==> src/rtl/i2c_pkg.sv <==
// i2c_pkg: shared FSM encodings, default slave address and LED register indices.
package i2c_pkg;

    typedef enum logic [2:0] {
        S_IDLE,
        S_STARTED,
        S_PTR,
        S_HI,
        S_LO,
        S_IGNORE
    } state_t;

    localparam logic [6:0] DEFAULT_I2C_ADDRESS = 7'h21;

    localparam int LED_RED   = 0;
    localparam int LED_GREEN = 1;
    localparam int LED_BLUE  = 2;
    localparam int LED_WHITE = 3;

endpackage

==> src/rtl/i2c_reg_bank_shadow.sv <==
// i2c_reg_bank_shadow: staged word array and dirty mask awaiting commit at stop.
module i2c_reg_bank_shadow #(
    parameter int          NUM_REGS    = 4,
    parameter int          PTR_WIDTH   = 2,
    parameter logic [15:0] RESET_VALUE = 16'h0000
) (
    input  logic                     clk,
    input  logic                     rst_n,
    input  logic                     we_i,
    input  logic [PTR_WIDTH-1:0]     idx_i,
    input  logic [15:0]              data_i,
    input  logic                     commit_i,
    input  logic                     clear_i,
    output logic [16*NUM_REGS-1:0]   words_o,
    output logic [NUM_REGS-1:0]      dirty_o
);

    logic [15:0]         shadow_q [NUM_REGS];
    logic [NUM_REGS-1:0] dirty_q;

    always_ff @(posedge clk or negedge rst_n) begin
        if (!rst_n) begin
            for (int r = 0; r < NUM_REGS; r++) shadow_q[r] <= RESET_VALUE;
            dirty_q <= '0;
        end else begin
            if (we_i) begin
                shadow_q[idx_i] <= data_i;
                dirty_q[idx_i]  <= 1'b1;
            end
            if (commit_i || clear_i) dirty_q <= '0;
        end
    end

    for (genvar g = 0; g < NUM_REGS; g++) begin : g_words
        assign words_o[16*g +: 16] = shadow_q[g];
    end

    assign dirty_o = dirty_q;

endmodule

==> src/rtl/i2c_reg_bank.sv <==
// i2c_reg_bank: I2C byte-stream decoder writing 16-bit PWM duty registers,
// staged per transaction and committed atomically on stop.
module i2c_reg_bank
    import i2c_pkg::*;
#(
    parameter logic [6:0]  I2C_ADDRESS = DEFAULT_I2C_ADDRESS,
    parameter int          NUM_REGS    = 4,
    parameter int          PTR_WIDTH   = 2,
    parameter logic [15:0] RESET_VALUE = 16'h0000
) (
    input  logic                   clk,
    input  logic                   rst_n,
    input  logic                   start,
    input  logic                   stop,
    input  logic [7:0]             write_data,
    input  logic                   wr,
    output logic [16*NUM_REGS-1:0] regs_out,
    output logic                   update,
    output logic                   addressed
);

    state_t                 state_q;
    logic [PTR_WIDTH-1:0]   ptr_q;
    logic [7:0]             hi_q;
    logic [16*NUM_REGS-1:0] regs_q;
    logic                   update_q;
    logic                   addressed_q;
    logic                   sh_we;
    logic                   sh_commit;
    logic                   sh_clear;
    logic [16*NUM_REGS-1:0] staged;
    logic [NUM_REGS-1:0]    dirty;

    // start outranks stop, which outranks wr
    always_comb begin
        sh_we     = wr && !start && !stop && state_q == S_LO;
        sh_commit = stop && !start && state_q inside {S_PTR, S_HI, S_LO, S_IGNORE};
        sh_clear  = (start && state_q == S_IDLE) ||
                    (wr && !start && !stop && state_q == S_STARTED && write_data[7:1] != I2C_ADDRESS);
    end

    i2c_reg_bank_shadow #(
        .NUM_REGS    (NUM_REGS),
        .PTR_WIDTH   (PTR_WIDTH),
        .RESET_VALUE (RESET_VALUE)
    ) u_shadow (
        .clk      (clk),
        .rst_n    (rst_n),
        .we_i     (sh_we),
        .idx_i    (ptr_q),
        .data_i   ({hi_q, write_data}),
        .commit_i (sh_commit),
        .clear_i  (sh_clear),
        .words_o  (staged),
        .dirty_o  (dirty)
    );

    always_ff @(posedge clk or negedge rst_n) begin
        if (!rst_n) begin
            state_q     <= S_IDLE;
            ptr_q       <= '0;
            hi_q        <= '0;
            regs_q      <= {NUM_REGS{RESET_VALUE}};
            update_q    <= 1'b0;
            addressed_q <= 1'b0;
        end else begin
            for (int r = 0; r < NUM_REGS; r++)
                if (sh_commit && dirty[r]) regs_q[16*r +: 16] <= staged[16*r +: 16];
            update_q <= sh_commit && |dirty;
            if (start) begin
                state_q     <= S_STARTED;
                addressed_q <= 1'b0;
            end else if (stop) begin
                state_q     <= S_IDLE;
                addressed_q <= 1'b0;
            end else if (wr) begin
                case (state_q)
                    S_STARTED: begin
                        state_q     <= write_data[7:1] == I2C_ADDRESS ? S_PTR : S_IDLE;
                        addressed_q <= write_data[7:1] == I2C_ADDRESS;
                    end
                    S_PTR: begin
                        state_q <= write_data < 8'(NUM_REGS) ? S_HI : S_IGNORE;
                        ptr_q   <= write_data[PTR_WIDTH-1:0];
                    end
                    S_HI: begin
                        state_q <= S_LO;
                        hi_q    <= write_data;
                    end
                    S_LO: begin
                        state_q <= S_HI;
                        ptr_q   <= ptr_q == PTR_WIDTH'(NUM_REGS - 1) ? '0 : ptr_q + PTR_WIDTH'(1);
                    end
                    default: state_q <= state_q;
                endcase
            end
        end
    end

    assign regs_out  = regs_q;
    assign update    = update_q;
    assign addressed = addressed_q;

endmodule

==> config.mk <==
export PLATFORM = ihp-sg13g2
export DESIGN_NAME = i2c_reg_bank
export DESIGN_NICKNAME = d
export VERILOG_FILES = /design/src/rtl/i2c_pkg.sv /design/src/rtl/i2c_reg_bank_shadow.sv /design/src/rtl/i2c_reg_bank.sv
export SDC_FILE = /design/constraint.sdc
export NUM_CORES = 1
export LEC_CHECK = 0
export BUFFER_PORTS_ARGS = -buffer_cell sg13g2_buf_2
export CAP_MARGIN = 20
export CORE_MARGIN = 24
export CORE_UTILIZATION = 55
export CTS_BUF_LIST = sg13g2_buf_8
export DETAILED_ROUTE_END_ITERATION = 16
export PLACE_DENSITY = 0.8
export SYNTH_ARGS = -nofsm -noshare
export SYNTH_HDL_FRONTEND = slang
export SYNTH_HIERARCHICAL = 1
export SYNTH_SLANG_ARGS = --single-unit
==> constraint.sdc <==
create_clock -name clk -period 1.8 [get_ports clk]
set_clock_uncertainty 0.15 [all_clocks]
set_input_delay 0.09 -clock clk [delete_from_list [all_inputs] [get_ports clk]]
set_output_delay 0.09 -clock clk [all_outputs]
set_load 0.05 [all_outputs]
==> ihp-sg13g2_excerpts/config.mk <==
# From ihp-sg13g2/config.mk (excerpt)
# The design's config.mk overrides what is set with ?=.
export DONT_USE_CELLS += \
sg13g2_lgcp_1 \
sg13g2_sighold \
sg13g2_slgcp_1 \
sg13g2_dfrbp_2
export CORE_MARGIN ?= 17.5
export PLACE_DENSITY ?= 0.65
export MIN_ROUTING_LAYER    ?= Metal2
export MAX_ROUTING_LAYER    ?= Metal5
==> ihp-sg13g2_excerpts/tech.lef <==
# From ihp-sg13g2/lef/sg13g2_tech.lef (excerpt)
LAYER Metal1
  TYPE ROUTING ;
  DIRECTION HORIZONTAL ;
  PITCH 0.42 ;
  WIDTH 0.16 ;
END Metal1
LAYER Metal2
  TYPE ROUTING ;
  DIRECTION VERTICAL ;
  PITCH 0.48 ;
  WIDTH 0.20 ;
END Metal2
LAYER Metal3
  TYPE ROUTING ;
  DIRECTION HORIZONTAL ;
  PITCH 0.42 ;
  WIDTH 0.20 ;
END Metal3
LAYER Metal4
  TYPE ROUTING ;
  DIRECTION VERTICAL ;
  PITCH 0.48 ;
  WIDTH 0.20 ;
END Metal4
LAYER Metal5
  TYPE ROUTING ;
  DIRECTION HORIZONTAL ;
  PITCH 0.42 ;
  WIDTH 0.20 ;
END Metal5
# From ihp-sg13g2/lef/sg13g2_stdcell.lef (excerpt)
SITE CoreSite
  CLASS CORE ;
  SIZE 0.48 BY 3.78 ;
END CoreSite
==> ihp-sg13g2_excerpts/setRC.tcl <==
# From ihp-sg13g2/setRC.tcl (excerpt)
# Resistance in kohm and capacitance in pF, per um of wire. Final timing uses extracted values instead.
set_layer_rc -layer Metal2 -resistance 2.53519E-03 -capacitance 1.69121E-04
set_layer_rc -layer Metal3 -resistance 1.54329E-03 -capacitance 1.82832E-04
set_layer_rc -layer Metal4 -resistance 6.31424E-04 -capacitance 1.66454E-04
set_layer_rc -layer Metal5 -resistance 6.84051E-04 -capacitance 8.57431E-05
set_wire_rc -signal -resistance 2.07259E-03 -capacitance 1.73072E-04
set_wire_rc -clock -resistance 2.48603E-03 -capacitance 1.44812E-04
==> ihp-sg13g2_excerpts/cells.lib <==
/* An excerpt, not the whole library; the values are those that the flow read. It holds, for a
   selection of cell families, the type with the most total area after synthesis of run 1. Some
   cells of the worst setup path after synthesis of run 1 are included. Delay tables are given for
   some arcs of that path, cut to the rows and columns near its slews and loads. Where several
   tables fit an arc's edges, the slowest sets its delay; tables that set no delay on this path are
   left out. Other cells, attributes and tables are omitted. */
/* ihp-sg13g2/lib/sg13g2_stdcell_typ_1p20V_25C.lib */
library (sg13g2_stdcell_typ_1p20V_25C) {
  delay_model : table_lookup;
  capacitive_load_unit (1,pf);
  leakage_power_unit : "1pW";
  time_unit : "1ns";
  voltage_unit : "1V";
  nom_temperature : 25;
  nom_voltage : 1.2;
  operating_conditions (sg13g2_stdcell_typ_1p20V_25C) {
    process : 1;
    temperature : 25;
    voltage : 1.2;
  }
  lu_table_template (TIMING_DELAY_7x7ds1) {
    variable_1 : input_net_transition;
    variable_2 : total_output_net_capacitance;
  }
  cell (sg13g2_a21oi_1) {
    area : 9.072;
    cell_leakage_power : 114.477;
    pin (Y) {
      direction : "output";
      function : "!((A1*A2)+B1)";
    }
    pin (A1) {
      direction : "input";
      capacitance : 0.00301392;
    }
    pin (A2) {
      direction : "input";
      capacitance : 0.00304949;
    }
    pin (B1) {
      direction : "input";
      capacitance : 0.00287829;
    }
  }
  cell (sg13g2_and2_2) {
    area : 10.8864;
    pin (X) {
      direction : "output";
      function : "(A*B)";
      timing () {
        related_pin : "B";
        timing_sense : positive_unate;
        timing_type : combinational;
        cell_rise (TIMING_DELAY_7x7ds1) {
          index_1 ("0.0186, 0.0966");
          index_2 ("0.001, 0.0468");
          values ( \
            "0.0863817, 0.164218", \
            "0.119986, 0.198528" \
          );
        }
      }
    }
    pin (A) {
      direction : "input";
      capacitance : 0.00253864;
    }
    pin (B) {
      direction : "input";
      capacitance : 0.00255322;
    }
  }
  cell (sg13g2_buf_16) {
    area : 45.36;
    pin (X) {
      direction : "output";
      function : "A";
      timing () {
        related_pin : "A";
        timing_sense : positive_unate;
        timing_type : combinational;
        cell_rise (TIMING_DELAY_7x7ds1) {
          index_1 ("0.0186, 0.0966");
          index_2 ("0.001, 0.3744, 0.624");
          values ( \
            "0.0559696, 0.129942, 0.174003", \
            "0.09361, 0.168776, 0.212744" \
          );
        }
      }
    }
    pin (A) {
      direction : "input";
      capacitance : 0.0170499;
    }
  }
  cell (sg13g2_buf_8) {
    area : 23.5872;
    cell_leakage_power : 692.69;
    pin (X) {
      direction : "output";
      function : "A";
    }
    pin (A) {
      direction : "input";
      capacitance : 0.00856578;
    }
  }
  cell (sg13g2_dfrbpq_1) {
    area : 48.9888;
    cell_leakage_power : 510.516;
    pin (Q) {
      direction : "output";
      function : "IQ";
    }
    pin (CLK) {
      direction : "input";
      capacitance : 0.00276968;
    }
    pin (D) {
      direction : "input";
      capacitance : 0.00141962;
    }
    pin (RESET_B) {
      direction : "input";
      capacitance : 0.00508666;
    }
    ff (IQ,IQN) {
      clear : "RESET_B'";
      clocked_on : "CLK";
      next_state : "D";
    }
  }
  cell (sg13g2_mux2_1) {
    area : 18.144;
    cell_leakage_power : 246.339;
    pin (X) {
      direction : "output";
      function : "(!S*A0)+(S*A1)";
      timing () {
        related_pin : "S";
        timing_sense : negative_unate;
        timing_type : combinational;
        when : "(A0 * !A1)";
        cell_fall (TIMING_DELAY_7x7ds1) {
          index_1 ("0.0186, 0.0966, 0.174");
          index_2 ("0.001, 0.0234");
          values ( \
            "0.138607, 0.204684", \
            "0.171992, 0.237997", \
            "0.193266, 0.259153" \
          );
        }
      }
    }
    pin (A0) {
      direction : "input";
      capacitance : 0.00278055;
    }
    pin (A1) {
      direction : "input";
      capacitance : 0.00288461;
    }
    pin (S) {
      direction : "input";
      capacitance : 0.00505031;
    }
  }
  cell (sg13g2_nand2_2) {
    area : 10.8864;
    cell_leakage_power : 160.595;
    pin (Y) {
      direction : "output";
      function : "!(A*B)";
    }
    pin (A) {
      direction : "input";
      capacitance : 0.00559162;
    }
    pin (B) {
      direction : "input";
      capacitance : 0.00571313;
    }
  }
  cell (sg13g2_nor2b_2) {
    area : 12.7008;
    pin (Y) {
      direction : "output";
      function : "!(A+!B_N)";
      timing () {
        related_pin : "B_N";
        timing_sense : positive_unate;
        timing_type : combinational;
        cell_rise (TIMING_DELAY_7x7ds1) {
          index_1 ("0.0186, 0.0966");
          index_2 ("0.001, 0.0468");
          values ( \
            "0.0785573, 0.213982", \
            "0.116584, 0.252127" \
          );
        }
      }
    }
    pin (A) {
      direction : "input";
      capacitance : 0.00567165;
    }
    pin (B_N) {
      direction : "input";
      capacitance : 0.00268047;
    }
  }
}
**Cells and area after synthesis of run 1, for the excerpt's cell types**

Cells by type:

| cell | count | area of all instances (µm²) |
|---|---|---|
| dfrbpq_1 | 147 | 7,201.4 |
| mux2_1 | 107 | 1,941.4 |
| buf_8 | 9 | 212.3 |
| a21oi_1 | 6 | 54.4 |
| nand2_2 | 5 | 54.4 |
| buf_16 | 1 | 45.4 |
| nor2b_2 | 1 | 12.7 |
| and2_2 | 1 | 10.9 |
| types not in the excerpt (22) | 92 | 1,175.6 |
| total | 369 | 10,708.5 |

**Cell delays on the worst setup path before layout of run 1**

No wires, ideal clock.

- Kind: reg2reg
- Clock arrival at the launching flip-flop: 0.0000 ns

Arcs:

| cell | pins | edge in and out | slew at the input (ns) | load capacitance (pF) | cell delay (ns) | arrival at the output (ns) |
|---|---|---|---|---|---|---|
| dfrbpq_1 | CLK -> Q | rise -> fall | 0.0000 | 0.0084 | 0.1635 | 0.1635 |
| buf_8 | A -> X | fall -> fall | 0.0358 | 0.0286 | 0.0810 | 0.2444 |
| nor2_1 | A -> Y | fall -> rise | 0.0268 | 0.0149 | 0.1262 | 0.3706 |
| and2_1 | B -> X | rise -> rise | 0.1447 | 0.0092 | 0.1406 | 0.5112 |
| and3_1 | C -> X | rise -> rise | 0.0530 | 0.0089 | 0.1425 | 0.6537 |
| nor2b_2 | B_N -> Y | rise -> rise | 0.0569 | 0.0117 | 0.1287 | 0.7825 |
| and2_2 | B -> X | rise -> rise | 0.0722 | 0.0087 | 0.1226 | 0.9051 |
| buf_8 | A -> X | rise -> rise | 0.0378 | 0.0479 | 0.0836 | 0.9887 |
| buf_16 | A -> X | rise -> rise | 0.0378 | 0.0510 | 0.0752 | 1.0638 |
| mux2_1 | S -> X | rise -> fall | 0.0274 | 0.0014 | 0.1436 | 1.2075 |

- Arrival: 1.2075 ns
- Required time: 1.5281 ns
- Setup slack: 0.3206 ns

==> impl_results.md, run 1 <==
* Largest family of logic cells by synthesized area: multiplexers
* Count of pins over their slew limit at 0
* Clock tree buffer depth at 3
* Worst-Skew Late Latency at 0.30 ns
* Well Taps at 0
* Overall Global Routing Usage at 7.06%
* Largest area contributor in the netlist: dfrbpq_1
* DRT antenna net count at 0
* Placed insts at 477
* Worst hold slack at 0.0500 ns
* Global route total overflow at 0
* Max Clk Rate at 589 MHz
* Mapped Cells at 369
* Leak Pwr at 488 nW
* Gpl congestion at 0.488
* CTS tree: done
* Worst VDD drop at 0.00380 V
* P per Cell Area at 588 mW/mm2
* Vias/cell at 6.27
* CP required at 1.82 ns
* GRT Metal2 Usage at 17.7%
* Postcts setup bufs at 0
* Post-synthesis compound-gate area fraction at 1.37%
* Routed wire length at 18400 um
* Total CTS buffers at 49
* Largest delay share family, worst path: buffers and inverters
* Chip width at 188 um
* WP data arrival at 1.72 ns
* Maximum Capacitance Violations at 0
* Core Util, Final at 68.1%
* Sequential share of the synthesized area at 67.2%
* Flops & latches, synth at 147
* Ant diodes at 0
* Status: finished, violations left
* 1st-iter DRT viols at 166
* Vias at 3459
* WS Path Type: reg2reg
* Metal4 usage at 0%
* Post-synthesis net count at 382
* Worst Tran Pin Value at 0.393 ns
* Busiest grt layer: Metal2
* Initial antenna violation count at 0
* Synthesized area at 0.0107 mm2
* Drt first pass iters at 4
* Synth Warn # at 4
* Worst-path cell chain: buf_1 -> nand2b_2 -> nor3_2 -> a221oi_1 -> nor4_1 -> dlygate4sd3_1
* Buf/Inv on CP at 2
* Chip Height at 188 um
* Final setup fails at 0
* First-pass GRT wire length at 28300 um
* Root Driver: buf_8
* Largest net degree at the start of global routing at 17
* Non-filler cells, final at 552
* DP HPWL at 13200 um
* Failing checks: fanout limit
* Final hold violations at 0
* I/O pin cnt at 79
* Crit. End Element: register
* Max-fanout violation count at 1
* Hold Path Class: in2async
* Drt wl/cell at 33.4 um
* Crit path launch type: register
* Final net count at 554
* Syn_area_per_cell at 29.0 um2
* Final period util at 94.4%
* Setup Total Neg Slack at 0 ns
* Area growth syn-to-layout at 20.5%
* RSZ-0062 raised after global routing: false
* Worst-path clk slew at 0.03 ns
* Final min period at 1.70 ns
* Core ar. at 0.0189 mm2
* DRC viols at 0
* Slowest CP cell: dlygate4sd3_1
* Synth cell types at 30
* Die ar. at 0.0352 mm2
* Row cnt at 36
* CTS H-tree lvls at 5
* Fraction of synthesized area in multiplexers at 23.7%
* Post-synth top area share at 67.2%
* Number of global-route vias before repair at 3821
* Relative slew slack at 84.3%
* I/O Buffers at 78
* CTS sink cnt at 147
* Metal3 GRT Util at 11.2%
* CP peak stage delay at 0.43 ns
* Crit-path max FO at 8
* Initial core utilization at 56.5%
* XOR/XNOR Fraction of Synth Area at 0.136%
* Layout cell share with drive strength beyond 1 at 32.1%
* Area contributors post-synth: dfrbpq_1 67%, mux2_1 18%, mux2_2 5.6%
* Simple-Gate Fraction of Synth Area at 4.24%
==> kinds of logic (layout without fill, tap and decap cells) <==
kind of cell,Yosys count,in the layout
AOI/OAI and AO/OA,15,15
xor gates and xnor gates,1,1
buffers and inverters,22,205
DFF,147,147
muxes,137,137
and+or+nand+nor,47,47
==> stage by stage <==
step / setup slack (ns) / instance area (um2) / total power, mW
3_5_place_dp: 0.120 / 11500 / 4.58
2_1_floorplan: 0.321 / 10700 / 4.50
5_1_grt: 0.00967 / 12900 / 7.79
6_report: 0.101 / 12900 / 7.59
4_1_cts: 0.0605 / 12900 / 7.62
3_3_place_gp: 0.187 / 11500 / 4.58
==> timing repair <==
| item | in CTS | in global routing |
|---|---|---|
| endpoints found under the setup margin | 0 | 2 |
| hold endpoints to repair | 46 | 0 |
| hold buffers | 13 | 0 |
| resized for setup | 0 | 3 |
==> placed cells by master, fill, tap and decap left out, types with 5 or more instances in the layout <==
cell           instances
o21ai_1                5
nand2_1                5
nand2_2                5
inv_1                 21
buf_2                 84
a21oi_1                6
mux2_1               107
mux2_2                30
dlygate4sd3_1         13
buf_1                 36
buf_8                 49
dfrbpq_1             147
nand2b_1               5
==> layer usage <==
layer   routed length [um]  part of all wire (%)
Metal3                8160                    44
Metal2               10200                    55
Metal4                 117                  0.63
Metal5                   0                     0
==> report_power, final <==
| part | internal (mW) | switching, mW |
|---|---|---|
| Sequential | 4.43 | 0.0114 |
| Combinational | 0.0410 | 0.0772 |
| Clock | 2.01 | 1.02 |
==> final timing paths <==
path / startpoint / end / slack [ns] / cells past startpoint
max reg2reg: state_q[2] / state_q[1] / 0.10 / 6
min: rst_n / u_shadow/words_o[21] / 0.05 / 2
min in group clk: regs_out[5] / regs_out[5] / 0.16 / 1
max: state_q[2] / state_q[1] / 0.10 / 6
min reg2reg: regs_out[5] / regs_out[5] / 0.16 / 1
max in group asynchronous: rst_n / regs_out[25] / 1.03 / 4
==> worst register-to-register path, stage delays in order (launching register included) <==
cell and delay, ns:
dfrbpq_1 0.20, buf_1 0.14, nand2b_2 0.19, nor3_2 0.15, a221oi_1 0.11, nor4_1 0.20
dlygate4sd3_1 0.44
==> cell type report <==
class                           count  area [um2]
Clock buffer                       49        1160
Clock inverter                     13        70.8
Fill cell                         794        6030
Inverter                            8        43.5
Multi-Input combinational cell    200        3170
Sequential cell                   147        7200
Timing Repair Buffer              135        1260
==> cell usage after synthesis (all sizes together) <==
library cell    n
a21oi           6
a221oi          1
a22oi           3
and2            4
and3            1
buf            14
dfrbpq        147
inv             8
mux2          137
nand2          10
nand2b          6
nand3           4
nand3b          2
nand4           2
nor2            6
nor2b           3
nor3            4
nor4            4
o21ai           5
or2             1
xnor2           1
==> registers in the layout, indices dropped and copies added (netlist names) <==
name	flops
update	1
regs_out	64
state_q	3
addressed	1
hi_q	8
u_shadow/dirty_o	4
u_shadow/words_o	64
ptr_q	2
(Power assumes the default switching activity.)
==> run 2, diff against run 1 <==
ABC_AREA = 1   (was not set)
PLACE_DENSITY = 0.79   (was 0.8)
==> run 2 against run 1 <==
  * The run still ends with fanout limit unresolved
  * Via count rose by 25%
  * Sequential cell count did not move
  * Wire length rose by 13%
  * Worst setup slack improved by 0.037 ns
  * Area after synthesis rose by 2.5%
  * Clock power is essentially flat
  * Register-to-register slack gained 0.23 ns
  * Die area increased by 1.9%
  * Critical endpoint is now u_shadow/words_o[11]
  * Largest cell class unchanged
==> impl_results.md, run 2 <==
* Most frequent cells in the layout: 195 x nand2_1, 147 x dfrbpq_1, 82 x buf_2
* Commonest non-fill, non-tap cell in the layout: nand2_1
* Row cnt at 36
* Placed insts at 643
* Die ar. at 0.0358 mm2
* Ant diodes at 0
* Vias/cell at 6.00
* Setup Total Neg Slack at 0 ns
* Synth Warn # at 4
* DP HPWL at 15000 um
* Initial antenna violation count at 0
* Clock tree buffer depth at 3
* Drt wl/cell at 28.8 um
* Sequential share of the synthesized area at 65.6%
* Buf/Inv on CP at 6
* Root Driver: buf_8
* Chip width at 189 um
* CP required at 1.83 ns
* Mapped Cells at 524
* Flops & latches, synth at 147
* Routed wire length at 20800 um
* WP data arrival at 1.69 ns
* Largest area contributor in the netlist: dfrbpq_1
* Count of pins over their slew limit at 0
* Final setup fails at 0
* I/O pin cnt at 79
* Hold Path Class: reg2reg
* Most numerous cell in the Yosys netlist: nand2_1
* I/O Buffers at 78
* Number of global-route vias before repair at 4544
* Gpl congestion at 0.511
* Well Taps at 0
* WS Path Type: in2reg
* CTS H-tree lvls at 5
* Drt first pass iters at 4
* Leak Pwr at 475 nW
* Slowest CP cell: dlygate4sd3_1
* Largest delay share family, worst path: buffers and inverters
* Final hold violations at 0
* Worst-Skew Late Latency at 0.31 ns
* Worst-path cell chain: dlygate4sd3_1 -> buf_2 -> nor2_1 -> inv_1 -> nor2_2 -> and2_2 -> buf_1 -> buf_1 -> buf_2 -> nand3_1 -> nand2_1
* Pwr Total at 7.60 mW
* Layout cell share with drive strength beyond 1 at 23.3%
* First-pass GRT wire length at 32600 um
* Chip Height at 189 um
* RSZ-0062 raised after global routing: false
* Total CTS buffers at 49
* Synthesized area at 0.0110 mm2
* CP peak stage delay at 0.36 ns
* Vias at 4317
* Synth cell types at 24
* Non-filler cells, final at 720
* Worst Tran Pin Value at 0.402 ns
* Crit-path max FO at 8
* Area contributors post-synth: dfrbpq_1 66%, nand2_1 13%, mux2_1 7.6%
* DRC viols at 0
* Final net count at 722
* Core ar. at 0.0192 mm2
* Maximum Capacitance Violations at 0
* Failing checks: fanout limit
* Overall Global Routing Usage at 8.00%
* CTS sink cnt at 147
* Crit path launch type: input port
* Post-synthesis net count at 537
* Area growth syn-to-layout at 21.4%
* Global route total overflow at 0
* Status: finished, violations left
* Final min period at 1.66 ns
* Worst-path clk slew at 0.02 ns
* DRT antenna net count at 0
* Most used DFF post-synth: dfrbpq_1
* Relative slew slack at 84.0%
* Largest net degree at the start of global routing at 17
* Top cells by count, synth: 195 x nand2_1, 147 x dfrbpq_1, 46 x mux2_1
* Syn_area_per_cell at 20.9 um2
* Final period util at 92.3%
* Crit. End Element: register
* Max Clk Rate at 602 MHz
* P per Cell Area at 570 mW/mm2
* Post-synth top area share at 65.6%
* Worst VDD drop at 0.00727 V
* 1st-iter DRT viols at 265
* CTS tree: done
* Max-fanout violation count at 1
* Initial core utilization at 57.2%
==> run 2: power by group <==
group | switching, mW | internal [mW] | total, mW
registers | 0.00414 | 4.42 | 4.43
clock network | 1.04 | 2.01 | 3.05
logic | 0.0810 | 0.0376 | 0.119
total | 1.13 | 6.47 | 7.60
==> run 2: cell type report <==
type | instances | area, um2
Sequential cell | 147 | 7200
Multi-Input combinational cell | 342 | 3440
Timing Repair Buffer | 152 | 1370
Inverter | 17 | 92.5
Clock inverter | 13 | 70.8
Fill cell | 818 | 5880
Clock buffer | 49 | 1160
==> run 2: cells by family (layout without fill, tap and decap cells) <==
group	count (synthesis)	in the layout	synth area share [%]
buffers and inverters	35	231	3.14
AND/OR/NAND/NOR	254	254	17.8
XOR/XNOR	1	1	0.132
AO/OA/AOI/OAI	17	17	1.40
multiplexers	70	70	12.0
flip-flops	147	147	65.6
==> run 2: per-layer routing <==
layer   GRT usage [%]  up-vias  wire length [um]
Metal1              -     2211                 -
Metal4              0        0               562
Metal5              0        -                 0
Metal3           12.1       85              8960
Metal2           20.9     2021             11200
==> run 2: per-stage QoR <==
step	setup slack, ns	hold slack (ns)	cell area, um2	util (%)
6_report	0.138	0.135	13300	69.4
5_1_grt	0.0356	0.144	13300	69.4
4_1_cts	0.0395	0.138	13300	69.2
3_5_place_dp	0.132	0.131	11900	61.8
3_3_place_gp	0.295	0.127	11900	61.8
2_1_floorplan	0.449	0.0370	11000	-
==> run 2: worst paths after layout <==
| kind | to | from | cells after the start | slack (ns) |
|---|---|---|---|---|
| worst max register to register | u_shadow/words_o[11] | state_q[2] | 8 | 0.33 |
| worst min-delay path | u_shadow/words_o[7] | u_shadow/words_o[7] | 2 | 0.14 |
| worst max-delay path | u_shadow/words_o[11] | start | 11 | 0.14 |
| worst min register to register | u_shadow/words_o[7] | u_shadow/words_o[7] | 2 | 0.14 |
| max in group asynchronous | u_shadow/words_o[17] | rst_n | 5 | 0.66 |
| min in group asynchronous | hi_q[0] | rst_n | 2 | 0.26 |
==> run 2: worst reg2reg max path, delay by kind of cell, from the launching register on <==
| family | cells | stage delay (ns) |
|---|---|---|
| buffers and inverters | 4 | 0.51 |
| flip-flops | 1 | 0.22 |
| AND/OR/NAND/NOR | 4 | 0.47 |
==> run 2: what timing repair did <==
item | CTS | global route
hold endpoints to repair | 49 | 0
endpoints found under the setup margin | 0 | 43
gates resized for setup | 0 | 3
hold buffers | 12 | 0
setup buffers | 0 | 3
==> run 3, diff against run 2 <==
CELL_PAD_IN_SITES_DETAIL_PLACEMENT = 2   (was not set)
CELL_PAD_IN_SITES_GLOBAL_PLACEMENT = 2   (was not set)
CORE_UTILIZATION = 41   (was 55)
CTS_BUF_LIST = not set   (was sg13g2_buf_8)
CTS_CLUSTER_DIAMETER = 120   (was not set)
PLACE_DENSITY = 0.82   (was 0.79)
==> run 3 against run 2 <==
  * The flow still finishes with violations (fanout limit)
  * First-iteration DRC count down 33%
  * Combinational power rose by 4%
  * Worst setup slack lost 0.012 ns
  * Sequential power about the same
  * Sequential cell count unchanged
  * Register-to-register slack worse by 0.13 ns
  * Count of clock-buffer cells in the layout stayed put
  * Clock power rose by 26%
  * Sequential share of layout area down 1.4 points
  * Via count is 0.63% higher
==> impl_results.md, run 3 (same netlist as run 2, synthesis figures left out) <==
* # fillers at 1495
* Failing checks: fanout limit
* Initial antenna violation count at 0
* Relative slew slack at 87.1%
* Row cnt at 42
* Root Driver: buf_8
* Chip width at 212 um
* Chip Height at 212 um
* Final net count at 719
* Clock tree buffer depth at 3
* Hold Path Class: reg2reg
* Most frequent cells in the layout: 195 x nand2_1, 147 x dfrbpq_1, 81 x buf_2
* Commonest non-fill, non-tap cell in the layout: nand2_1
* Status: finished, violations left
* Overall Global Routing Usage at 7.46%
* Well Taps at 0
* Final hold violations at 0
* Total CTS buffers at 49
* Internal reg-to-reg setup slack at 0.20 ns
* Vias at 4344
* Layout cell share with drive strength beyond 1 at 23.6%
* Routed wire length at 24600 um
* Vias/cell at 6.06
* First-pass GRT wire length at 37800 um
* Worst hold slack at 0.140 ns
* Multi-input logic area at 0.00343 mm2
* Ant diodes at 0
* WP data arrival at 1.76 ns
* Worst VDD drop at 0.0106 V
* RSZ-0062 raised after global routing: false
* CTS tree: done
* Core ar. at 0.0259 mm2
* CTS sink cnt at 147
* Worst-path clk slew at 0.02 ns
* Max-fanout violation count at 1
* I/O Buffers at 78
* Drt wl/cell at 34.3 um
* Worst Tran Pin Value at 0.324 ns
* Max Clk Rate at 597 MHz
* Final setup fails at 0
* Worst flop-to-flop path endpoint: u_shadow/words_o[2]
* Crit. End Element: register
* WS Path Type: in2reg
* 1st-iter DRT viols at 178
* Drt first pass iters at 4
* Final period util at 93.0%
* Number of global-route vias before repair at 4904
* R2r worst-path depth at 8
* Setup Total Neg Slack at 0 ns
* Crit path launch type: input port
* Global route total overflow at 0
* Initial core utilization at 42.4%
* Count of pins over their slew limit at 0
* DP HPWL at 17000 um
* Launch point of the worst reg-to-reg path: state_q[2]
* DRC viols at 0
* Gpl congestion at 0.520
* Largest net degree at the start of global routing at 17
* I/O pin cnt at 79
* Area growth syn-to-layout at 24.7%
* FF/Latch Area at 0.00720 mm2
* CP required at 1.89 ns
* Hold depth at 2
* P per Cell Area at 614 mW/mm2
* CTS H-tree lvls at 5
* Worst-Skew Late Latency at 0.37 ns
* Crit-path max FO at 4
* Final min period at 1.67 ns
* Maximum Capacitance Violations at 0
* Hold EP: u_shadow/words_o[45]
* DRT antenna net count at 0
* Leak Pwr at 856 nW
* HP Start: u_shadow/words_o[45]
* Die ar. at 0.0448 mm2
[run 3: how the worst max path moves through the flow]
stage / endpoint / start / cells after the start / slack, ns
finish: state_q[0] / start / 9 / 0.13
CTS: u_shadow/words_o[27] / start / 10 / 0.04
detailed placement: u_shadow/words_o[27] / start / 9 / 0.07
global placement: u_shadow/words_o[21] / start / 9 / 0.21
global route: state_q[0] / start / 9 / 0.009
floorplan: u_shadow/words_o[24] / state_q[2] / 9 / 0.45
[run 3: where the power goes]
part,internal [mW],switching (mW),total (mW)
registers,4.42,0.00471,4.43
logic,0.0402,0.0835,0.124
clock network,2.66,1.19,3.85
[run 3: per-stage QoR]
stage	setup WS [ns]	util (%)	instance area, um2	instances	power, mW
after floorplan	0.449	-	11000	524	4.48
after global placement	0.209	45.8	11900	639	4.56
after detailed placement	0.0681	45.8	11900	639	4.57
after CTS	0.0441	52.7	13700	715	8.43
after global routing	0.00908	52.8	13700	717	8.61
final	0.126	52.8	13700	717	8.40
[run 3: per-layer routing]
| metal | wire length, um | GRT usage (%) | vias up |
|---|---|---|---|
| Metal1 | - | - | 2196 |
| Metal2 | 14300 | 19.5 | 2125 |
| Metal3 | 10200 | 11.2 | 23 |
| Metal4 | 95 | 0 | 0 |
| Metal5 | 0 | 0 | - |
[run 3: critical path: stages]
cell and delay [ns]:
dlygate4sd3_1 0.36, buf_2 0.09, nor2_1 0.10, dlygate4sd3_1 0.41, nand2_1 0.08, nor2_1 0.12
nor2_1 0.05, dlygate4sd3_1 0.38, o21ai_1 0.07
[run 3: final cells by class]
class / count / area share (%)
inverter: 17 / 0.676
sequential: 147 / 52.6
clock buffer: 49 / 11.0
timing repair buffer: 149 / 10.1
clock inverter: 13 / 0.517
multi-input combinational: 342 / 25.1
[run 3: what timing repair did]
action / 4_1_cts / 5_1_grt
endpoints found under the hold margin: 52 / 0
hold buffers: 14 / 0
gates resized for setup: 0 / 1
setup endpoints to repair: 0 / 12
setup buffers: 0 / 2
